## src/rtl/sta_job_ctrl_if.sv

```systemverilog
// sta_job_ctrl_if: bundles the host job stream, the STA core port and the
// host result stream of the job controller. The controller uses the slave
// modport; the environment (host logic plus core) uses the master modport.
interface sta_job_ctrl_if;
   logic       h_valid;
   logic       h_ready;
   logic [3:0] h_delay;
   logic [3:0] h_source;
   logic [3:0] h_destination;

   logic       c_in_valid;
   logic [3:0] c_delay;
   logic [3:0] c_source;
   logic [3:0] c_destination;
   logic       c_out_valid;
   logic [7:0] c_worst_delay;
   logic [3:0] c_path;

   logic       r_valid;
   logic       r_ready;
   logic [7:0] r_worst_delay;
   logic [3:0] r_path;
   logic       r_last;
   logic       r_err;
   logic       busy;

   modport slave (
      input  h_valid, h_delay, h_source, h_destination,
      input  c_out_valid, c_worst_delay, c_path,
      input  r_ready,
      output h_ready,
      output c_in_valid, c_delay, c_source, c_destination,
      output r_valid, r_worst_delay, r_path, r_last, r_err, busy
   );

   modport master (
      output h_valid, h_delay, h_source, h_destination,
      output c_out_valid, c_worst_delay, c_path,
      output r_ready,
      input  h_ready,
      input  c_in_valid, c_delay, c_source, c_destination,
      input  r_valid, r_worst_delay, r_path, r_last, r_err, busy
   );
endinterface

```

## src/rtl/sta_job_ctrl.sv

```systemverilog
// sta_job_ctrl: buffers one graph job from the host, replays it to the STA
// core as a single gap-free burst, captures the core's result burst and
// drains it back to the host. Optional WAIT timeout: define STA_TIMEOUT_EN.
module sta_job_ctrl #(
   parameter int JOB_LEN   = 32,
   parameter int DELAY_LEN = 16,
   parameter int MAX_PATH  = 16,
   parameter int TIMEOUT   = 1023
) (
   input logic clk,
   input logic rst_n,
   sta_job_ctrl_if.slave bus
);
   localparam int AW  = $clog2(JOB_LEN);
   localparam int CW  = AW + 1;
   localparam int DAW = $clog2(DELAY_LEN);
   localparam int PAW = $clog2(MAX_PATH);
   localparam int PW  = PAW + 1;
   localparam logic [CW-1:0] JOB_LEN_C   = CW'(JOB_LEN);
   localparam logic [CW-1:0] DELAY_CNT_C = CW'(DELAY_LEN);
   localparam logic [AW-1:0] DELAY_IDX_C = AW'(DELAY_LEN);
   localparam logic [PW-1:0] MAX_PATH_C  = PW'(MAX_PATH);

   typedef enum logic [2:0] {IDLE, ISSUE, WAIT, COLLECT, DRAIN} state_t;

   state_t          state_q;
   logic [CW-1:0]   wcnt_q, rcnt_q;
   logic [PW-1:0]   pcnt_q, plen_q, dcnt_q;
   logic [3:0]      dlyMem  [DELAY_LEN];
   logic [3:0]      srcMem  [JOB_LEN];
   logic [3:0]      dstMem  [JOB_LEN];
   logic [3:0]      pathMem [MAX_PATH];

   logic            cInValid_q;
   logic [3:0]      cDelay_q, cSource_q, cDest_q;
   logic            rValid_q, rLast_q;
   logic [7:0]      rWorst_q;
   logic [3:0]      rPath_q;

   logic            hReady, hAccept;
   logic [AW-1:0]   issueIdx;
   logic [3:0]      issueDelay;
   logic            pathWe;
   logic [PAW-1:0]  pathIdx;
   logic [PW-1:0]   dcnt_d;

`ifdef STA_TIMEOUT_EN
   localparam logic [9:0] TIMEOUT_LAST_C = 10'(TIMEOUT - 1);
   logic [9:0]      tcnt_q;
   logic            rErr_q;
   assign bus.r_err = rErr_q;
`else
   assign bus.r_err = 1'b0;
`endif

   assign hReady  = rst_n && (wcnt_q < JOB_LEN_C) && (state_q != ISSUE);
   assign hAccept = bus.h_valid && hReady;
   assign dcnt_d  = dcnt_q + 1'b1;

   assign bus.h_ready       = hReady;
   assign bus.c_in_valid    = cInValid_q;
   assign bus.c_delay       = cDelay_q;
   assign bus.c_source      = cSource_q;
   assign bus.c_destination = cDest_q;
   assign bus.r_valid       = rValid_q;
   assign bus.r_worst_delay = rWorst_q;
   assign bus.r_path        = rPath_q;
   assign bus.r_last        = rLast_q;
   assign bus.busy          = (state_q != IDLE);

   // Pick the buffered beat to launch next; beats past the delay region carry no delay
   always_comb begin
      issueIdx   = (state_q == ISSUE) ? rcnt_q[AW-1:0] : '0;
      issueDelay = '0;
      if (issueIdx < DELAY_IDX_C)
         issueDelay = dlyMem[issueIdx[DAW-1:0]];
   end

   // Decide whether this cycle's core result beat lands in the path buffer
   always_comb begin
      pathWe  = 1'b0;
      pathIdx = '0;
      if (bus.c_out_valid) begin
         if (state_q == WAIT) begin
            pathWe = 1'b1;
         end else if (state_q == COLLECT && pcnt_q < MAX_PATH_C) begin
            pathWe  = 1'b1;
            pathIdx = pcnt_q[PAW-1:0];
         end
      end
   end

   // Job and path storage; contents are don't-care until their counters cover them
   always_ff @(posedge clk) begin
      if (hAccept) begin
         srcMem[wcnt_q[AW-1:0]] <= bus.h_source;
         dstMem[wcnt_q[AW-1:0]] <= bus.h_destination;
         if (wcnt_q < DELAY_CNT_C)
            dlyMem[wcnt_q[DAW-1:0]] <= bus.h_delay;
      end
      if (pathWe)
         pathMem[pathIdx] <= bus.c_path;
   end

   // Main controller: fill counting, burst replay, result capture and drain
   always_ff @(posedge clk) begin
      if (!rst_n) begin
         state_q    <= IDLE;
         wcnt_q     <= '0;
         rcnt_q     <= '0;
         pcnt_q     <= '0;
         plen_q     <= '0;
         dcnt_q     <= '0;
         cInValid_q <= 1'b0;
         cDelay_q   <= '0;
         cSource_q  <= '0;
         cDest_q    <= '0;
         rValid_q   <= 1'b0;
         rLast_q    <= 1'b0;
         rWorst_q   <= '0;
         rPath_q    <= '0;
`ifdef STA_TIMEOUT_EN
         tcnt_q     <= '0;
         rErr_q     <= 1'b0;
`endif
      end else begin
         if (hAccept)
            wcnt_q <= wcnt_q + 1'b1;
         case (state_q)
            IDLE: begin
               if (wcnt_q == JOB_LEN_C) begin
                  state_q    <= ISSUE;
                  cInValid_q <= 1'b1;
                  cDelay_q   <= issueDelay;
                  cSource_q  <= srcMem[issueIdx];
                  cDest_q    <= dstMem[issueIdx];
                  rcnt_q     <= CW'(1);
`ifdef STA_TIMEOUT_EN
                  rErr_q     <= 1'b0;
`endif
               end
            end
            ISSUE: begin
               if (rcnt_q == JOB_LEN_C) begin
                  state_q    <= WAIT;
                  cInValid_q <= 1'b0;
                  cDelay_q   <= '0;
                  cSource_q  <= '0;
                  cDest_q    <= '0;
                  wcnt_q     <= '0;
                  rcnt_q     <= '0;
`ifdef STA_TIMEOUT_EN
                  tcnt_q     <= '0;
`endif
               end else begin
                  cDelay_q  <= issueDelay;
                  cSource_q <= srcMem[issueIdx];
                  cDest_q   <= dstMem[issueIdx];
                  rcnt_q    <= rcnt_q + 1'b1;
               end
            end
            WAIT: begin
               if (bus.c_out_valid) begin
                  rWorst_q <= bus.c_worst_delay;
                  pcnt_q   <= PW'(1);
                  state_q  <= COLLECT;
               end
`ifdef STA_TIMEOUT_EN
               else if (tcnt_q == TIMEOUT_LAST_C) begin
                  rErr_q   <= 1'b1;
                  plen_q   <= PW'(1);
                  dcnt_q   <= '0;
                  rWorst_q <= '0;
                  rPath_q  <= '0;
                  rLast_q  <= 1'b1;
                  rValid_q <= 1'b1;
                  state_q  <= DRAIN;
               end else begin
                  tcnt_q <= tcnt_q + 1'b1;
               end
`endif
            end
            COLLECT: begin
               if (bus.c_out_valid) begin
                  if (pcnt_q < MAX_PATH_C)
                     pcnt_q <= pcnt_q + 1'b1;
               end else begin
                  plen_q   <= pcnt_q;
                  dcnt_q   <= '0;
                  rValid_q <= 1'b1;
                  rPath_q  <= pathMem[0];
                  rLast_q  <= (pcnt_q == PW'(1));
                  state_q  <= DRAIN;
               end
            end
            DRAIN: begin
               if (bus.r_ready) begin
                  if (rLast_q) begin
                     rValid_q <= 1'b0;
                     rLast_q  <= 1'b0;
                     rPath_q  <= '0;
                     state_q  <= IDLE;
                  end else begin
                     dcnt_q  <= dcnt_d;
                     rPath_q <= pathMem[dcnt_d[PAW-1:0]];
                     rLast_q <= (dcnt_d == plen_q - 1'b1);
                  end
               end
            end
            default: state_q <= IDLE;
         endcase
      end
   end
endmodule

```

## src/flat_wrapper.sv

```systemverilog
// flat-port wrapper written by rule: the top's interface ports become plain ports
module sta_job_ctrl_flat 
#(
   parameter int JOB_LEN   = 32,
   parameter int DELAY_LEN = 16,
   parameter int MAX_PATH  = 16,
   parameter int TIMEOUT   = 1023
)
  (clk, rst_n, bus_h_valid, bus_h_delay, bus_h_source, bus_h_destination, bus_c_out_valid, bus_c_worst_delay, bus_c_path, bus_r_ready, bus_h_ready, bus_c_in_valid, bus_c_delay, bus_c_source, bus_c_destination, bus_r_valid, bus_r_worst_delay, bus_r_path, bus_r_last, bus_r_err, bus_busy);
  sta_job_ctrl_if bus_i ();
  input logic clk;
  input logic rst_n;
  input wire logic [$bits(bus_i.h_valid)-1:0] bus_h_valid;
  input wire logic [$bits(bus_i.h_delay)-1:0] bus_h_delay;
  input wire logic [$bits(bus_i.h_source)-1:0] bus_h_source;
  input wire logic [$bits(bus_i.h_destination)-1:0] bus_h_destination;
  input wire logic [$bits(bus_i.c_out_valid)-1:0] bus_c_out_valid;
  input wire logic [$bits(bus_i.c_worst_delay)-1:0] bus_c_worst_delay;
  input wire logic [$bits(bus_i.c_path)-1:0] bus_c_path;
  input wire logic [$bits(bus_i.r_ready)-1:0] bus_r_ready;
  output wire logic [$bits(bus_i.h_ready)-1:0] bus_h_ready;
  output wire logic [$bits(bus_i.c_in_valid)-1:0] bus_c_in_valid;
  output wire logic [$bits(bus_i.c_delay)-1:0] bus_c_delay;
  output wire logic [$bits(bus_i.c_source)-1:0] bus_c_source;
  output wire logic [$bits(bus_i.c_destination)-1:0] bus_c_destination;
  output wire logic [$bits(bus_i.r_valid)-1:0] bus_r_valid;
  output wire logic [$bits(bus_i.r_worst_delay)-1:0] bus_r_worst_delay;
  output wire logic [$bits(bus_i.r_path)-1:0] bus_r_path;
  output wire logic [$bits(bus_i.r_last)-1:0] bus_r_last;
  output wire logic [$bits(bus_i.r_err)-1:0] bus_r_err;
  output wire logic [$bits(bus_i.busy)-1:0] bus_busy;
  assign bus_i.h_valid = bus_h_valid;
  assign bus_i.h_delay = bus_h_delay;
  assign bus_i.h_source = bus_h_source;
  assign bus_i.h_destination = bus_h_destination;
  assign bus_i.c_out_valid = bus_c_out_valid;
  assign bus_i.c_worst_delay = bus_c_worst_delay;
  assign bus_i.c_path = bus_c_path;
  assign bus_i.r_ready = bus_r_ready;
  assign bus_h_ready = bus_i.h_ready;
  assign bus_c_in_valid = bus_i.c_in_valid;
  assign bus_c_delay = bus_i.c_delay;
  assign bus_c_source = bus_i.c_source;
  assign bus_c_destination = bus_i.c_destination;
  assign bus_r_valid = bus_i.r_valid;
  assign bus_r_worst_delay = bus_i.r_worst_delay;
  assign bus_r_path = bus_i.r_path;
  assign bus_r_last = bus_i.r_last;
  assign bus_r_err = bus_i.r_err;
  assign bus_busy = bus_i.busy;
  sta_job_ctrl #(.JOB_LEN(JOB_LEN), .DELAY_LEN(DELAY_LEN), .MAX_PATH(MAX_PATH), .TIMEOUT(TIMEOUT)) u_core (.clk(clk), .rst_n(rst_n), .bus(bus_i));
endmodule
```

## config.mk

```make
export PLATFORM = ihp-sg13g2
export DESIGN_NAME = sta_job_ctrl_flat
export DESIGN_NICKNAME = d
export VERILOG_FILES = /design/src/rtl/sta_job_ctrl_if.sv /design/src/rtl/sta_job_ctrl.sv /design/src/flat_wrapper.sv
export SDC_FILE = /design/constraint.sdc
export NUM_CORES = 1
export LEC_CHECK = 0
export BUFFER_PORTS_ARGS = -buffer_cell sg13g2_buf_4
export CORE_ASPECT_RATIO = 0.5
export CORE_UTILIZATION = 30
export DETAILED_ROUTE_END_ITERATION = 10
export PLACE_DENSITY = 0.47
export SLEW_MARGIN = 20
export SYNTH_ARGS = -nofsm -noshare
export SYNTH_HDL_FRONTEND = slang
export SYNTH_SLANG_ARGS = --single-unit
```

## constraint.sdc

```tcl
create_clock -name clk -period 1.35 [get_ports clk]
set_input_delay 0.135 -clock clk [delete_from_list [all_inputs] [get_ports clk]]
set_output_delay 0.135 -clock clk [all_outputs]
set_load 0.01 [all_outputs]
```

# Word-level counts from Yosys, hierarchy flattened
# Memories as Yosys holds them, arrays and structs flattened.
# Cells that the tools add are included.
# classes
n_addsub,5
n_mux,60
reduce_logical,18
magnitude_cmp,4
bitwise,1
eq_ne,18
# op_table
operator,count
4-bit 2-to-1 mux,13
5-bit 2-to-1 mux,7
4-bit case mux with 2 select lines,4
6-bit 2-to-1 mux,5
5-bit case mux with 2 select lines,2
1-bit 2-to-1 mux,18
3-bit 2-to-1 mux,6
3-bit case mux with 5 select lines,1
2-bit inequality test (second input constant),7
6-bit by 1-bit adder with 6-bit output (second input constant),2
6-bit == test (second input constant),2
6-bit case mux with 2 select lines,1
4-bit AND reduction,3
5-bit by 1-bit adder with 5-bit output (second input constant),2
5-bit < comparator (second input constant),2
3-bit by 2-bit == test with 1-bit output (second input constant),2
6-bit by 5-bit < comparator with 1-bit output (second input constant),1
6-bit < comparator (second input constant),1
1-bit case mux with 2 select lines,3
2-bit AND reduction,3
3-bit AND reduction,2
6-bit AND reduction,1
2-bit nonzero test,3
5-bit by 1-bit == test with 1-bit output (second input constant),1
10 further kinds,14
# word_totals
n_memories,4
register_bits,57
mem_bits_rw,384
# memory_table
memory,words,word_bits,rd,rd_clocked_by_memory_dff,write_ports,line,source
u_core.dstMem,32,4,1,0,1,sta_job_ctrl.sv:31,logic [3:0] dstMem [JOB_LEN];
u_core.srcMem,32,4,1,0,1,sta_job_ctrl.sv:30,logic [3:0] srcMem [JOB_LEN];
u_core.dlyMem,16,4,1,0,1,sta_job_ctrl.sv:29,logic [3:0] dlyMem [DELAY_LEN];
u_core.pathMem,16,4,2,0,1,sta_job_ctrl.sv:32,logic [3:0] pathMem [MAX_PATH];

# Depth between registers and ports, before layout
# Gate-level depths: netlist of run 1.
# logic_depth
ltp_word,7
ltp_mapped,11
ltp_nobuf,6

# Worst setup path before layout of run 1
# OpenSTA, ideal clock, no wires.
# synth_timing
path_type,register to register
start,register u_core.dcnt_q[1]
end,"register u_core.rPath_q[0], in the netlist u_core.bus.r_path[0]"
slack_ns,-0.019
path_buffers,3
stages_incl_launch_ff,8
required_time_ns,1.223
t_arrival_ns,1.241
synth_period_minus_slack_ns,1.369
cell_sequence,dfrbpq_1 -> buf_1 -> buf_2 -> buf_2 -> mux4_1 -> mux4_1 -> a22oi_1 -> a21oi_1
# synth_between
elab_chain_len,5
# synth_lines
item,line,source
"start, declared",sta_job_ctrl.sv:28,"logic [PW-1:0] pcnt_q, plen_q, dcnt_q;"
"start signal, assigned",sta_job_ctrl.sv:204,dcnt_q <= dcnt_d;
5-bit by 1-bit adder with 5-bit output,sta_job_ctrl.sv:58,assign dcnt_d = dcnt_q + 1'b1;
memory 16 x 4 bit,n/a,
4-bit 2-to-1 mux,sta_job_ctrl.sv:198,if (rLast_q) begin
4-bit 2-to-1 mux,sta_job_ctrl.sv:197,if (bus.r_ready) begin
4-bit case mux with 2 select lines,sta_job_ctrl.sv:129,case (state_q)
"end signal, assigned",sta_job_ctrl.sv:191,rPath_q <= pathMem[0];
"end signal, assigned",sta_job_ctrl.sv:205,rPath_q <= pathMem[dcnt_d[PAW-1:0]];
"end, declared",sta_job_ctrl.sv:38,logic [3:0] rPath_q;
# No other way between the ends. The select of a mux whose other input is x is not followed.
# A chain may end at the register's enable or synchronous reset.

# Final worst setup path of run 1
# layout_timing
start,register u_core.state_q[1]
end,"register u_core.cSource_q[0], in the netlist u_core.bus.c_source[0]"
# layout_between
elab_chain_len,5
elab_cells_between_ends,10
# layout_lines
item,line,source
"start, declared",sta_job_ctrl.sv:26,state_t state_q;
"start signal, assigned",sta_job_ctrl.sv:108,state_q <= IDLE;
"start signal, assigned",sta_job_ctrl.sv:132,state_q <= ISSUE;
"start signal, assigned",sta_job_ctrl.sv:145,state_q <= WAIT;
3-bit by 1-bit == test with 1-bit output,"sta_job_ctrl.sv:73, sta_job_ctrl.sv:129",
5-bit 2-to-1 mux,sta_job_ctrl.sv:73,issueIdx = (state_q == ISSUE) ? rcnt_q[AW-1:0] : '0;
memory 32 x 4 bit,n/a,
4-bit 2-to-1 mux (on tied branches),"sta_job_ctrl.sv:144, sta_job_ctrl.sv:131",
4-bit case mux with 2 select lines,sta_job_ctrl.sv:129,
"end signal, assigned",sta_job_ctrl.sv:135,cSource_q <= srcMem[issueIdx];
"end signal, assigned",sta_job_ctrl.sv:157,cSource_q <= srcMem[issueIdx];
"end, declared",sta_job_ctrl.sv:35,"logic [3:0] cDelay_q, cSource_q, cDest_q;"
# Parallel ways exist; a longest one is shown, timed or not. The select of a mux whose other input is x is not followed.

==> flow_results.xml, run 1 <==
<?xml version="1.0" encoding="UTF-8"?>
<metrics>
  <group name="finish">
    <metric name="final-instance-count-excl-fill" unit="">2807</metric>
    <metric name="design.final.nets" unit="">2836</metric>
    <metric name="antenna_cells" unit="">0</metric>
    <metric name="flow.area_growth_from_synthesis" unit="%">33.0</metric>
    <metric name="share_of_post_route_cells_with_drive_strength_above_1" unit="">0.185</metric>
    <metric name="post_route_cell_area" unit="µm²">53200</metric>
    <metric name="fin_util" unit="">0.407</metric>
  </group>
  <group name="detailed_routing">
    <metric name="route.vias.total" unit="">16100</metric>
    <metric name="wire_per_inst" unit="µm">32.7</metric>
    <metric name="dr.pass1.iters" unit="">4</metric>
    <metric name="detail_route.drc_violations" unit="">0</metric>
    <metric name="routed_via_density" unit="">5.74</metric>
    <metric name="route.antenna.remaining_nets" unit="">0</metric>
    <metric name="detail_route.wirelength" unit="mm">91.7</metric>
    <metric name="detailedRoute.firstIterationViolations" unit="">675</metric>
  </group>
  <group name="yosys">
    <metric name="syn_inst" unit="">1925</metric>
    <metric name="postSynthAreaPerCell" unit="µm²">20.8</metric>
    <metric name="ys_seq_elements" unit="">441</metric>
    <metric name="synth_area_leader_cell" unit="">sg13g2_dfrbpq_1</metric>
    <metric name="netlist-cell-type-count" unit="">39</metric>
    <metric name="synth.yosys.warnings" unit="">1</metric>
    <metric name="syn_area" unit="µm²">40000</metric>
    <metric name="synth.top_cells.by_area" unit="">sg13g2_dfrbpq_1 (54%), sg13g2_mux2_1 (19%), sg13g2_mux4_1 (2.7%)</metric>
    <metric name="synth_largest_type_area_fraction" unit="">0.540</metric>
    <metric name="yosysSeqAreaShare" unit="">0.540</metric>
    <metric name="synthFlopType" unit="">sg13g2_dfrbpq_1</metric>
  </group>
  <group name="worst_setup_path">
    <metric name="critical_path.most_common_cell" unit="">sg13g2_buf_8</metric>
    <metric name="crit_path_end" unit="">u_core.bus.c_source[0]</metric>
    <metric name="cp.buffers_inverters" unit="">5</metric>
    <metric name="endpoint_of_the_worst_slack_reg_to_reg_timing_path" unit="">u_core.bus.c_source[0]</metric>
    <metric name="crit_path_start" unit="">u_core.state_q[1]</metric>
    <metric name="timing.critical_path.arrival" unit="ps">1770</metric>
    <metric name="required" unit="ps">1520</metric>
    <metric name="critical_path_cell_count" unit="">11</metric>
    <metric name="critical-path-top-delay-family" unit="">compound AO/OA/AOI/OAI gates</metric>
    <metric name="critical_path.cell_chain" unit="">buf_8 &gt; nand2b_2 &gt; buf_8 &gt; buf_16 &gt; buf_8 &gt; buf_8 &gt; o21ai_1 &gt; nand3_1 &gt; and3_1 &gt; a221oi_1 &gt; o21ai_1</metric>
    <metric name="timing_worst_setup_path_type" unit="">reg2reg</metric>
    <metric name="crit_path_end_kind" unit="">register</metric>
    <metric name="slowest_stage" unit="">sg13g2_a221oi_1</metric>
    <metric name="worst_setup_path_start_kind" unit="">register</metric>
    <metric name="r2r_cells" unit="">11</metric>
    <metric name="r2r_start" unit="">u_core.state_q[1]</metric>
    <metric name="path_max_fanout" unit="">5</metric>
    <metric name="critPathMaxStageDelay" unit="ps">250</metric>
    <metric name="timing.reg2reg.setup_slack" unit="ps">-250</metric>
  </group>
  <group name="clock_tree">
    <metric name="ctsRootBufferMaster" unit="">sg13g2_buf_16</metric>
    <metric name="register_clock_pin_slew_on_the_reported_worst_setup_and_hold_paths" unit="ps">30</metric>
    <metric name="cts-buffers-inserted" unit="">65</metric>
    <metric name="cts.sinks" unit="">441</metric>
    <metric name="worst_skew_pair.late_latency" unit="ps">310</metric>
    <metric name="ctsLongestPathBuffers" unit="">3</metric>
    <metric name="cts_tree" unit="">done</metric>
    <metric name="htreeDepth" unit="">3</metric>
  </group>
  <group name="sta">
    <metric name="final_hold_viol_count" unit="">0</metric>
    <metric name="setup_total_negative_slack" unit="ps">-31820</metric>
    <metric name="final_critical_path_setup_slack" unit="ps">-249</metric>
    <metric name="timing.final.crit_period" unit="ps">1600</metric>
    <metric name="timing_worst_slew_pin_value" unit="ps">449</metric>
    <metric name="drv_fanout" unit="">0</metric>
    <metric name="setup_violations" unit="">402</metric>
    <metric name="slew_viol_final" unit="">0</metric>
    <metric name="final.period_utilization" unit="">1.18</metric>
    <metric name="timing.max_slew.rel_slack" unit="">0.821</metric>
    <metric name="grt_setup_unrepaired" unit="">true</metric>
    <metric name="finClkSkew" unit="ps">15.8</metric>
    <metric name="maxClockFrequency" unit="MHz">625</metric>
  </group>
  <group name="place">
    <metric name="place_inst" unit="">2631</metric>
    <metric name="dpl-instance-area" unit="µm²">47100</metric>
    <metric name="place_congestion" unit="">0.466</metric>
    <metric name="hpwl_reported_at_the_end_of_detailed_placement" unit="mm">70.1</metric>
    <metric name="placement.io_buffers" unit="">57</metric>
  </group>
  <group name="power_and_ir_drop">
    <metric name="power_per_cell_area" unit="nW/µm²">648</metric>
    <metric name="power_leakage" unit="nW">5220</metric>
    <metric name="power.ir.vdd_worst" unit="mV">13.7</metric>
    <metric name="post-layout-total-power" unit="mW">34.5</metric>
  </group>
  <group name="die">
    <metric name="die_height" unit="µm">293</metric>
    <metric name="die_w" unit="µm">551</metric>
    <metric name="die_area" unit="µm²">162000</metric>
    <metric name="tapcell.inserted" unit="">0</metric>
    <metric name="initial_core_util" unit="">0.306</metric>
    <metric name="fp-row-count" unit="">67</metric>
    <metric name="core_area" unit="µm²">131000</metric>
    <metric name="num_io_pins" unit="">59</metric>
  </group>
  <group name="run">
    <metric name="drv.max_cap_violation_count" unit="">0</metric>
  </group>
  <group name="grt">
    <metric name="number_of_antenna_violations_at_the_first_check_in_global_routing" unit="">0</metric>
    <metric name="grt_max_degree" unit="">9</metric>
    <metric name="grt_pass1_vias" unit="">17700</metric>
    <metric name="total_routing_usage_reported_by_global_routing" unit="">0.0734</metric>
    <metric name="grt_first_pass_wirelength" unit="mm">136</metric>
    <metric name="grt.overflow.total" unit="">0</metric>
  </group>
  <group name="outcome">
    <metric name="status" unit="">finished with violations</metric>
    <metric name="violations" unit="">negative setup slack</metric>
  </group>
  <group name="worst_hold_path">
    <metric name="min-delay-path-class" unit="">in2reg</metric>
  </group>
</metrics>
[Yosys cell counts, drive strengths merged (5+ instances only)]
library cell	instances
a21o	15
a21oi	90
a221oi	40
a22oi	31
and2	15
and3	15
and4	5
buf	225
dfrbpq	441
inv	42
mux2	420
mux4	28
nand2	92
nand2b	32
nand3	45
nand3b	22
nand4	12
nor2	88
nor2b	16
nor3	59
nor4	19
o21ai	116
or2	16
or3	14
or4	8
xnor2	11
xor2	6
[layout by cell type, fill, tap and decap left out, drive strengths merged]
cell type    count
a22oi           31
mux2           420
tielo            1
nand3b          22
nor2b           16
mux4            28
o21ai          116
a221oi          40
nor4            19
and4             5
buf            647
nor2            88
or2             16
tiehi          441
and2            15
nand2           92
dlygate4sd3     19
or4              8
inv             43
a21o            15
dfrbpq         441
and3            15
xnor2           11
nand4           12
a21oi           90
nand3           45
xor2             6
or3             14
nand2b          32
nor3            59
[power by group]
part,switching [mW],internal [mW]
Combinational,2.05,2.17
Clock,4.09,7.11
Sequential,0.320,18.7
Total,6.47,28.0
[flip-flops by register name, indices dropped and copies added, names as in the netlist, 4 cells and up]
name	flops
u_core.dcnt_q	5
u_core.plen_q	5
u_core.bus.c_delay	4
u_core.pcnt_q	5
u_core.wcnt_q	6
u_core.bus.c_destination	4
u_core.pathMem	64
u_core.bus.r_worst_delay	8
u_core.srcMem	128
u_core.bus.c_source	4
u_core.dlyMem	64
u_core.rcnt_q	6
u_core.dstMem	128
u_core.bus.r_path	4
[worst register-to-register path, stage delays in order (launching register included)]
cell,delay [ps]
sg13g2_dfrbpq_2,220
sg13g2_buf_8,90
sg13g2_nand2b_2,110
sg13g2_buf_8,90
sg13g2_buf_16,70
sg13g2_buf_8,70
sg13g2_buf_8,70
sg13g2_o21ai_1,90
sg13g2_nand3_1,150
sg13g2_and3_1,130
sg13g2_a221oi_1,250
sg13g2_o21ai_1,100
[cells by family after synthesis]
logic type | synth area share
and+or+nand+nor | 0.107
muxes | 0.217
DFF | 0.540
AOI/OAI and AO/OA | 0.0744
buffers and inverters | 0.0544
xor gates and xnor gates | 0.00617
other | 0.000363
[timing repair]
item,in CTS,in global routing
endpoints found under the hold margin,33,0
hold buffers,19,0
setup endpoints to repair,370,439
setup buffers,62,47
pin swaps,58,70
resized for setup,175,115
[metal layers]
layer | GRT usage | wire (µm) | vias up | share of wire
Metal1 | - | - | 8540 | -
Metal2 | 0.161 | 45200 | 7403 | 0.49
Metal3 | 0.133 | 45300 | 174 | 0.49
Metal4 | 0.000855 | 1250 | 0 | 0.014
Metal5 | 0 | 0 | - | 0
[worst min-delay path by stage]
| stage | slack (ps) | depth (start not counted) | endpoint | startpoint |
|---|---|---|---|---|
| 2_1_floorplan | 240 | 2 | u_core.bus.r_worst_delay[0] | bus_c_worst_delay[0] |
| 3_3_place_gp | 290 | 2 | u_core.bus.r_worst_delay[4] | u_core.bus.r_worst_delay[4] |
| 3_5_place_dp | 290 | 2 | u_core.bus.c_delay[0] | u_core.bus.c_delay[0] |
| 4_1_cts | 0.5 | 2 | u_core.dstMem[9][0] | bus_h_destination[0] |
| 5_1_grt | 10 | 2 | u_core.srcMem[28][3] | bus_h_source[3] |
| 6_report | 90 | 2 | u_core.srcMem[28][3] | bus_h_source[3] |
[through the flow]
stage | hold slack, ps | setup WS, ps
6_report | 86.0 | -249
5_1_grt | 13.3 | -355
4_1_cts | 0.466 | -183
3_5_place_dp | 295 | -351
3_3_place_gp | 291 | -361
2_1_floorplan | 241 | -2.85
[layout make-up]
type	count	area, µm²
clock inverters	1	5.44
clock buffers	66	2990
tie cells	442	3210
fillers	7855	77500
repair buffers	600	8530
multi-input cells	1215	16600
flip-flops and latches	441	21600
inverters	42	236
Power figures use the tool's default switching activity.
==> run 2, diff against run 1 <==
--- a/config.mk
+++ b/config.mk
@@ -6,10 +6,11 @@
 export NUM_CORES = 1
 export LEC_CHECK = 0
 export BUFFER_PORTS_ARGS = -buffer_cell sg13g2_buf_4
-export CORE_ASPECT_RATIO = 0.5
+export CELL_PAD_IN_SITES_DETAIL_PLACEMENT = 1
+export CELL_PAD_IN_SITES_GLOBAL_PLACEMENT = 1
 export CORE_UTILIZATION = 30
 export DETAILED_ROUTE_END_ITERATION = 10
-export PLACE_DENSITY = 0.47
+export PLACE_DENSITY = 0.53
 export SLEW_MARGIN = 20
 export SYNTH_ARGS = -nofsm -noshare
 export SYNTH_HDL_FRONTEND = slang
==> run 2 against run 1 <==
Effect of this change: the run still ends with negative setup slack unresolved; flip-flop and latch count is the same; final cell count shrank 2.4%; clock power is essentially flat; total power shrank 0.94%; wire length grew 3.6%; sequential power is essentially flat; first-iteration DRC count shrank 7.0%; largest cell class unchanged; largest power group unchanged.
==> flow_results.xml, run 2 (synthesized netlist as in run 1, its figures left out) <==
<?xml version="1.0" encoding="UTF-8"?>
<metrics>
  <group name="clock_tree">
    <metric name="ctsRootBufferMaster" unit="">sg13g2_buf_16</metric>
    <metric name="cts_tree" unit="">done</metric>
    <metric name="register_clock_pin_slew_on_the_reported_worst_setup_and_hold_paths" unit="ps">30</metric>
    <metric name="cts-buffers-inserted" unit="">65</metric>
    <metric name="worst_skew_pair.late_latency" unit="ps">300</metric>
    <metric name="cts.sinks" unit="">441</metric>
    <metric name="htreeDepth" unit="">3</metric>
    <metric name="ctsLongestPathBuffers" unit="">3</metric>
  </group>
  <group name="power_and_ir_drop">
    <metric name="power_per_cell_area" unit="nW/µm²">656</metric>
    <metric name="clock_power_share" unit="">0.325</metric>
    <metric name="power.ir.vdd_worst" unit="mV">8.57</metric>
    <metric name="post-layout-total-power" unit="mW">34.1</metric>
    <metric name="power_switching_share" unit="">0.187</metric>
    <metric name="power_leakage" unit="nW">5180</metric>
    <metric name="internal_power" unit="mW">27.7</metric>
    <metric name="total_switching_power" unit="mW">6.39</metric>
    <metric name="combinationalPowerShare" unit="">0.117</metric>
    <metric name="seqPwrFrac" unit="">0.558</metric>
  </group>
  <group name="worst_setup_path">
    <metric name="cp.buffers_inverters" unit="">2</metric>
    <metric name="r2r_cells" unit="">8</metric>
    <metric name="critical_path.cell_chain" unit="">nor2b_2 &gt; buf_8 &gt; nand2_2 &gt; buf_2 &gt; mux4_1 &gt; mux2_1 &gt; a221oi_1 &gt; a21oi_1</metric>
    <metric name="path_max_fanout" unit="">8</metric>
    <metric name="worst_setup_path_start_kind" unit="">register</metric>
    <metric name="slowest_stage" unit="">sg13g2_a221oi_1</metric>
    <metric name="timing.critical_path.arrival" unit="ps">1680</metric>
    <metric name="critical-path-top-delay-family" unit="">compound AO/OA/AOI/OAI gates</metric>
    <metric name="timing.reg2reg.setup_slack" unit="ps">-160</metric>
    <metric name="critPathMaxStageDelay" unit="ps">300</metric>
    <metric name="critical_path_cell_count" unit="">8</metric>
    <metric name="timing_worst_setup_path_type" unit="">reg2reg</metric>
    <metric name="required" unit="ps">1520</metric>
    <metric name="crit_path_end_kind" unit="">register</metric>
  </group>
  <group name="detailed_routing">
    <metric name="detail_route.wirelength" unit="mm">95.0</metric>
    <metric name="detail_route.drc_violations" unit="">0</metric>
    <metric name="route.vias.total" unit="">16100</metric>
    <metric name="detailedRoute.firstIterationViolations" unit="">628</metric>
    <metric name="routed_via_density" unit="">5.89</metric>
    <metric name="dr.pass1.iters" unit="">4</metric>
    <metric name="wire_per_inst" unit="µm">34.7</metric>
    <metric name="route.antenna.remaining_nets" unit="">0</metric>
  </group>
  <group name="finish">
    <metric name="total_area_of_multi_input_combinational_cells" unit="µm²">16600</metric>
    <metric name="layout.cells.most_common" unit="">sg13g2_tiehi</metric>
    <metric name="most-common-layout-cells" unit="">sg13g2_tiehi (441), sg13g2_dfrbpq_1 (437), sg13g2_mux2_1 (420), sg13g2_buf_1 (218), sg13g2_buf_8 (121)</metric>
    <metric name="share_of_post_route_cells_with_drive_strength_above_1" unit="">0.179</metric>
    <metric name="final-instance-count-excl-fill" unit="">2741</metric>
    <metric name="area.sequential" unit="µm²">21600</metric>
    <metric name="antenna_cells" unit="">0</metric>
    <metric name="layout.filler_cells" unit="">8668</metric>
    <metric name="flow.area_growth_from_synthesis" unit="%">30.1</metric>
    <metric name="design.final.nets" unit="">2770</metric>
    <metric name="fin_util" unit="">0.393</metric>
  </group>
  <group name="sta">
    <metric name="timing_worst_slew_pin_value" unit="ps">407</metric>
    <metric name="maxClockFrequency" unit="MHz">662</metric>
    <metric name="finClkSkew" unit="ps">11.8</metric>
    <metric name="setup_violations" unit="">366</metric>
    <metric name="final_critical_path_setup_slack" unit="ps">-161</metric>
    <metric name="final.period_utilization" unit="">1.12</metric>
    <metric name="final.hold.worst_slack" unit="ps">64.1</metric>
    <metric name="final_hold_viol_count" unit="">0</metric>
    <metric name="drv_fanout" unit="">0</metric>
    <metric name="grt_setup_unrepaired" unit="">true</metric>
    <metric name="timing.max_slew.rel_slack" unit="">0.838</metric>
    <metric name="slew_viol_final" unit="">0</metric>
    <metric name="timing.final.crit_period" unit="ps">1510</metric>
    <metric name="setup_total_negative_slack" unit="ps">-17050</metric>
  </group>
  <group name="outcome">
    <metric name="status" unit="">finished with violations</metric>
    <metric name="violations" unit="">negative setup slack</metric>
  </group>
  <group name="die">
    <metric name="tapcell.inserted" unit="">0</metric>
    <metric name="die_height" unit="µm">400</metric>
    <metric name="initial_core_util" unit="">0.302</metric>
    <metric name="die_area" unit="µm²">160000</metric>
    <metric name="fp-row-count" unit="">96</metric>
    <metric name="die_w" unit="µm">400</metric>
    <metric name="num_io_pins" unit="">59</metric>
    <metric name="core_area" unit="µm²">132000</metric>
  </group>
  <group name="worst_hold_path">
    <metric name="min-delay-path-class" unit="">in2reg</metric>
    <metric name="timing.hold.worst_path_depth" unit="">2</metric>
  </group>
  <group name="grt">
    <metric name="total_routing_usage_reported_by_global_routing" unit="">0.0765</metric>
    <metric name="grt_first_pass_wirelength" unit="mm">140</metric>
    <metric name="grt_max_degree" unit="">9</metric>
    <metric name="number_of_antenna_violations_at_the_first_check_in_global_routing" unit="">0</metric>
    <metric name="grt_pass1_vias" unit="">18100</metric>
    <metric name="grt.overflow.total" unit="">0</metric>
  </group>
  <group name="place">
    <metric name="place_congestion" unit="">0.481</metric>
    <metric name="placement.io_buffers" unit="">57</metric>
    <metric name="hpwl_reported_at_the_end_of_detailed_placement" unit="mm">73.7</metric>
    <metric name="place_inst" unit="">2594</metric>
  </group>
  <group name="run">
    <metric name="drv.max_cap_violation_count" unit="">0</metric>
  </group>
</metrics>
-- run 2: cell count changes in the layout (fill, tap and decap cells not counted), sizes merged --
cell / change
dlygate4sd3: -5
buf: -61
-- run 2: layout make-up --
class,instances,share of cell area
Tie cell,442,0.0617
Sequential cell,441,0.415
Multi-Input combinational cell,1215,0.320
Timing Repair Buffer,534,0.141
Clock buffer,66,0.0575
Inverter,42,0.00460
Clock inverter,1,0.000105
-- run 2: power groups by stage --
stage               Clock, mW  Sequential, mW  Combinational, mW
floorplan                   0            19.0               1.93
global placement            0            19.2               3.53
detailed placement          0            19.2               3.55
CTS                      11.3            19.1               3.83
global route             11.8            19.1               4.35
finish                   11.1            19.0               3.99
-- run 2: final timing paths --
kind                               startpoint                           to
hold / removal                  bus_c_path[3]        u_core.pathMem[12][3]
setup reg to reg             u_core.rcnt_q[2]  u_core.bus.c_destination[2]
setup / recovery             u_core.rcnt_q[2]  u_core.bus.c_destination[2]
hold reg to reg   u_core.bus.r_worst_delay[7]  u_core.bus.r_worst_delay[7]
-- run 2: per-layer routing --
layer	routed length [µm]	track usage	part of all wire	up-vias
Metal3	44000	0.130	0.46	161
Metal2	49800	0.179	0.52	7588
Metal4	1150	0.000888	0.012	0
Metal1	-	-	-	8389
Metal5	0	0	0	-
-- run 2: worst register-to-register path: cells and delay by family (launching register included) --
kind,cells,stage delay [ps]
buffers and inverters,2,230
multiplexers,2,310
AO/OA/AOI/OAI,2,370
AND/OR/NAND/NOR,2,230
flip-flops,1,230
-- run 2: what timing repair did --
item,CTS,global route
endpoints found under the setup margin,417,433
resized for setup,132,81
endpoints found under the hold margin,20,0
hold buffers,14,0
pin swaps,59,58
setup buffers,38,36
-- run 2: metrics by stage --
stage / cell area (µm²) / setup slack [ps]
floorplan: 43200 / -2.85
global placement: 46900 / -422
detailed placement: 46900 / -428
CTS: 51200 / -142
global route: 52000 / -239
finish: 52000 / -161
==> run 3, diff against run 2 <==
--- a/config.mk
+++ b/config.mk
@@ -5,12 +5,13 @@
 export SDC_FILE = /design/constraint.sdc
 export NUM_CORES = 1
 export LEC_CHECK = 0
+export ABC_AREA = 1
 export BUFFER_PORTS_ARGS = -buffer_cell sg13g2_buf_4
 export CELL_PAD_IN_SITES_DETAIL_PLACEMENT = 1
 export CELL_PAD_IN_SITES_GLOBAL_PLACEMENT = 1
 export CORE_UTILIZATION = 30
 export DETAILED_ROUTE_END_ITERATION = 10
-export PLACE_DENSITY = 0.53
+export PLACE_DENSITY = 0.56
 export SLEW_MARGIN = 20
 export SYNTH_ARGS = -nofsm -noshare
 export SYNTH_HDL_FRONTEND = slang
==> run 3 against run 2 <==
Effect of this change: the flow still finishes with violations (negative setup slack); flip-flop and latch count is the same; cell area grew 6.3%; global-route usage grew 0.38 points; clock skew grew 2.1 ps; first-iteration DRC count grew 30%; synthesized cell count grew 36%; total power shrank 1.3%; non-clock buffer count grew 74; critical endpoint is now u_core.bus.c_source[2]; utilization grew 2.2 points; register-to-register slack lost 140 ps.
==> flow_results.xml, run 3 <==
<?xml version="1.0" encoding="UTF-8"?>
<metrics>
  <group name="grt">
    <metric name="grt_pass1_vias" unit="">20800</metric>
    <metric name="number_of_antenna_violations_at_the_first_check_in_global_routing" unit="">0</metric>
    <metric name="grt_first_pass_wirelength" unit="mm">151</metric>
    <metric name="grt.overflow.total" unit="">0</metric>
    <metric name="grt_max_degree" unit="">9</metric>
    <metric name="total_routing_usage_reported_by_global_routing" unit="">0.0803</metric>
  </group>
  <group name="clock_tree">
    <metric name="cts-buffers-inserted" unit="">65</metric>
    <metric name="ctsLongestPathBuffers" unit="">3</metric>
    <metric name="cts_tree" unit="">done</metric>
    <metric name="register_clock_pin_slew_on_the_reported_worst_setup_and_hold_paths" unit="ps">30</metric>
    <metric name="ctsRootBufferMaster" unit="">sg13g2_buf_16</metric>
    <metric name="worst_skew_pair.late_latency" unit="ps">300</metric>
    <metric name="cts.sinks" unit="">441</metric>
    <metric name="htreeDepth" unit="">3</metric>
  </group>
  <group name="sta">
    <metric name="maxClockFrequency" unit="MHz">607</metric>
    <metric name="final_critical_path_setup_slack" unit="ps">-298</metric>
    <metric name="timing.final.crit_period" unit="ps">1650</metric>
    <metric name="slew_viol_final" unit="">0</metric>
    <metric name="final_hold_viol_count" unit="">0</metric>
    <metric name="finClkSkew" unit="ps">14.0</metric>
    <metric name="final.hold.worst_slack" unit="ps">84.2</metric>
    <metric name="timing_worst_slew_pin_value" unit="ps">399</metric>
    <metric name="setup_violations" unit="">380</metric>
    <metric name="final.period_utilization" unit="">1.22</metric>
    <metric name="timing.max_slew.rel_slack" unit="">0.841</metric>
    <metric name="drv_fanout" unit="">0</metric>
    <metric name="grt_setup_unrepaired" unit="">true</metric>
  </group>
  <group name="run">
    <metric name="drv.max_cap_violation_count" unit="">0</metric>
  </group>
  <group name="worst_hold_path">
    <metric name="hp-start" unit="">bus_h_delay[1]</metric>
    <metric name="timing.hold.worst_endpoint" unit="">u_core.dlyMem[1][1]</metric>
    <metric name="timing.hold.worst_path_depth" unit="">3</metric>
    <metric name="min-delay-path-class" unit="">in2reg</metric>
  </group>
  <group name="worst_setup_path">
    <metric name="critPathMaxStageDelay" unit="ps">210</metric>
    <metric name="endpoint_of_the_worst_slack_reg_to_reg_timing_path" unit="">u_core.bus.c_source[2]</metric>
    <metric name="crit_path_end_kind" unit="">register</metric>
    <metric name="slowest_stage" unit="">sg13g2_dfrbpq_2</metric>
    <metric name="r2r_start" unit="">u_core.state_q[1]</metric>
    <metric name="required" unit="ps">1510</metric>
    <metric name="worst_setup_path_start_kind" unit="">register</metric>
    <metric name="r2r_cells" unit="">13</metric>
    <metric name="timing.critical_path.arrival" unit="ps">1810</metric>
    <metric name="critical-path-top-delay-family" unit="">simple AND/OR/NAND/NOR gates</metric>
    <metric name="critical_path.most_common_cell" unit="">sg13g2_nand3_1</metric>
    <metric name="cp.buffers_inverters" unit="">4</metric>
    <metric name="critical_path.cell_chain" unit="">inv_4 &gt; nand3_1 &gt; buf_2 &gt; nor2_2 &gt; buf_8 &gt; buf_2 &gt; nor2b_1 &gt; o21ai_1 &gt; a21oi_1 &gt; nand2_2 &gt; nand3_1 &gt; nand3_1 &gt; a21oi_1</metric>
    <metric name="path_max_fanout" unit="">8</metric>
    <metric name="timing.reg2reg.setup_slack" unit="ps">-300</metric>
    <metric name="timing_worst_setup_path_type" unit="">reg2reg</metric>
  </group>
  <group name="place">
    <metric name="hpwl_reported_at_the_end_of_detailed_placement" unit="mm">78.7</metric>
    <metric name="place_congestion" unit="">0.457</metric>
    <metric name="placement.io_buffers" unit="">57</metric>
    <metric name="detailedPlace.worstSlack" unit="ps">-477</metric>
    <metric name="dpl-instance-area" unit="µm²">47900</metric>
  </group>
  <group name="yosys">
    <metric name="synth_area_leader_cell" unit="">sg13g2_dfrbpq_1</metric>
    <metric name="ys_seq_elements" unit="">441</metric>
    <metric name="synth.top_cells.by_count" unit="">sg13g2_nand2_1 (586), sg13g2_o21ai_1 (459), sg13g2_dfrbpq_1 (441)</metric>
    <metric name="syn_area" unit="µm²">40600</metric>
    <metric name="synth.top_cells.by_area" unit="">sg13g2_dfrbpq_1 (53%), sg13g2_nand2_1 (10%), sg13g2_o21ai_1 (10%)</metric>
    <metric name="post-synth-top-count-cell" unit="">sg13g2_nand2_1</metric>
    <metric name="synthFlopType" unit="">sg13g2_dfrbpq_1</metric>
    <metric name="yosysSeqAreaShare" unit="">0.532</metric>
    <metric name="syn_inst" unit="">2622</metric>
    <metric name="postSynthAreaPerCell" unit="µm²">15.5</metric>
    <metric name="netlist-cell-type-count" unit="">35</metric>
    <metric name="synth.yosys.warnings" unit="">1</metric>
    <metric name="synth_largest_type_area_fraction" unit="">0.532</metric>
  </group>
  <group name="detailed_routing">
    <metric name="route.vias.total" unit="">19200</metric>
    <metric name="detail_route.wirelength" unit="mm">103</metric>
    <metric name="routed_via_density" unit="">5.51</metric>
    <metric name="detailedRoute.firstIterationViolations" unit="">817</metric>
    <metric name="dr.pass1.iters" unit="">7</metric>
    <metric name="route.antenna.remaining_nets" unit="">0</metric>
    <metric name="detail_route.drc_violations" unit="">0</metric>
    <metric name="wire_per_inst" unit="µm">29.5</metric>
  </group>
  <group name="finish">
    <metric name="fin_util" unit="">0.415</metric>
    <metric name="layout.cells.most_common" unit="">sg13g2_nand2_1</metric>
    <metric name="post_route_cell_area" unit="µm²">55300</metric>
    <metric name="area.sequential" unit="µm²">21600</metric>
    <metric name="total_area_of_multi_input_combinational_cells" unit="µm²">15900</metric>
    <metric name="share_of_post_route_cells_with_drive_strength_above_1" unit="">0.203</metric>
    <metric name="most-common-layout-cells" unit="">sg13g2_nand2_1 (466), sg13g2_o21ai_1 (459), sg13g2_tiehi (441), sg13g2_dfrbpq_1 (437), sg13g2_buf_8 (190)</metric>
    <metric name="antenna_cells" unit="">0</metric>
    <metric name="flow.area_growth_from_synthesis" unit="%">36.2</metric>
    <metric name="design.final.nets" unit="">3519</metric>
    <metric name="layout.filler_cells" unit="">9183</metric>
  </group>
  <group name="die">
    <metric name="num_io_pins" unit="">59</metric>
    <metric name="fp-row-count" unit="">96</metric>
    <metric name="core_area" unit="µm²">133000</metric>
    <metric name="die_height" unit="µm">403</metric>
    <metric name="tapcell.inserted" unit="">0</metric>
    <metric name="initial_core_util" unit="">0.304</metric>
    <metric name="die_w" unit="µm">403</metric>
    <metric name="die_area" unit="µm²">162000</metric>
  </group>
  <group name="power_and_ir_drop">
    <metric name="power_per_cell_area" unit="nW/µm²">609</metric>
    <metric name="power.ir.vdd_worst" unit="mV">11.8</metric>
    <metric name="post-layout-total-power" unit="mW">33.7</metric>
    <metric name="power_leakage" unit="nW">4970</metric>
  </group>
  <group name="outcome">
    <metric name="violations" unit="">negative setup slack</metric>
    <metric name="status" unit="">finished with violations</metric>
  </group>
</metrics>
## run 3: cell count changes after synthesis, moves of 21 or more
cell / before / now
sg13g2_nand2b_1: 31 / 135
sg13g2_mux4_1: 28 / 0
sg13g2_buf_2: 64 / 85
sg13g2_a221oi_1: 40 / 0
sg13g2_buf_4: 9 / 55
sg13g2_nor2_1: 75 / 160
sg13g2_a21oi_1: 90 / 142
sg13g2_nand3_1: 45 / 166
sg13g2_nor3_1: 55 / 16
sg13g2_nand2_1: 84 / 586
sg13g2_o21ai_1: 116 / 459
sg13g2_mux2_1: 420 / 0
sg13g2_inv_1: 41 / 118
sg13g2_buf_1: 144 / 82
## run 3: report_power, final
part           switching, mW  total, mW  internal (mW)
Clock                   4.02       11.1           7.11
Sequential             0.366       19.2           18.8
Combinational           1.87       3.40           1.52
## run 3: metal layers
metal / global-route usage / wire [µm] / vias up
Metal5: 0 / 0 / -
Metal4: 0.000386 / 874 / 0
Metal3: 0.137 / 46900 / 131
Metal2: 0.188 / 55300 / 8874
Metal1: - / - / 10200
## run 3: final cells by class
type / count / area share
Sequential cell: 441 / 0.391
Multi-Input combinational cell: 1799 / 0.288
Timing Repair Buffer: 608 / 0.195
Tie cell: 442 / 0.0580
Clock buffer: 66 / 0.0541
Inverter: 133 / 0.0144
Clock inverter: 1 / 0.0000984
## run 3: kinds of logic (layout without fill, tap and decap cells)
kind of cell / count (synthesis) / in the layout / share of synthesized area
other: 2 / 442 / 0.000357
XOR/XNOR: 10 / 10 / 0.00357
flip-flops: 441 / 441 / 0.532
AO/OA/AOI/OAI: 636 / 636 / 0.144
buffers and inverters: 380 / 808 / 0.0911
AND/OR/NAND/NOR: 1153 / 1153 / 0.229
## run 3: worst max-delay path by stage
stage | end | cells after the start | slack (ps) | startpoint
6_report | u_core.bus.c_source[2] | 13 | -300 | u_core.state_q[1]
5_1_grt | u_core.bus.c_source[1] | 13 | -430 | u_core.state_q[1]
4_1_cts | u_core.bus.c_destination[3] | 14 | -300 | u_core.state_q[1]
3_5_place_dp | u_core.bus.c_source[2] | 14 | -480 | u_core.state_q[1]
3_3_place_gp | u_core.bus.c_source[1] | 13 | -400 | u_core.state_q[1]
2_1_floorplan | u_core.srcMem[15][3] | 14 | 20 | u_core.state_q[0]
## run 3: worst min-delay path, stage by stage
cell and delay (ps):
sg13g2_buf_4 60, sg13g2_inv_1 80, sg13g2_o21ai_1 80
## run 3: what timing repair did
| action | 4_1_cts | 5_1_grt |
|---|---|---|
| hold buffers | 9 | 0 |
| gates resized for setup | 208 | 260 |
| setup buffers | 45 | 50 |
| pin swaps | 50 | 70 |
| endpoints found under the hold margin | 9 | 0 |
| endpoints found under the setup margin | 381 | 396 |
## run 3: through the flow
step	instances	setup TNS, ps
2_1_floorplan	3062	0
3_3_place_gp	3340	-18070
3_5_place_dp	3341	-32820
4_1_cts	3457	-27750
5_1_grt	3490	-113350
6_report	3490	-70520
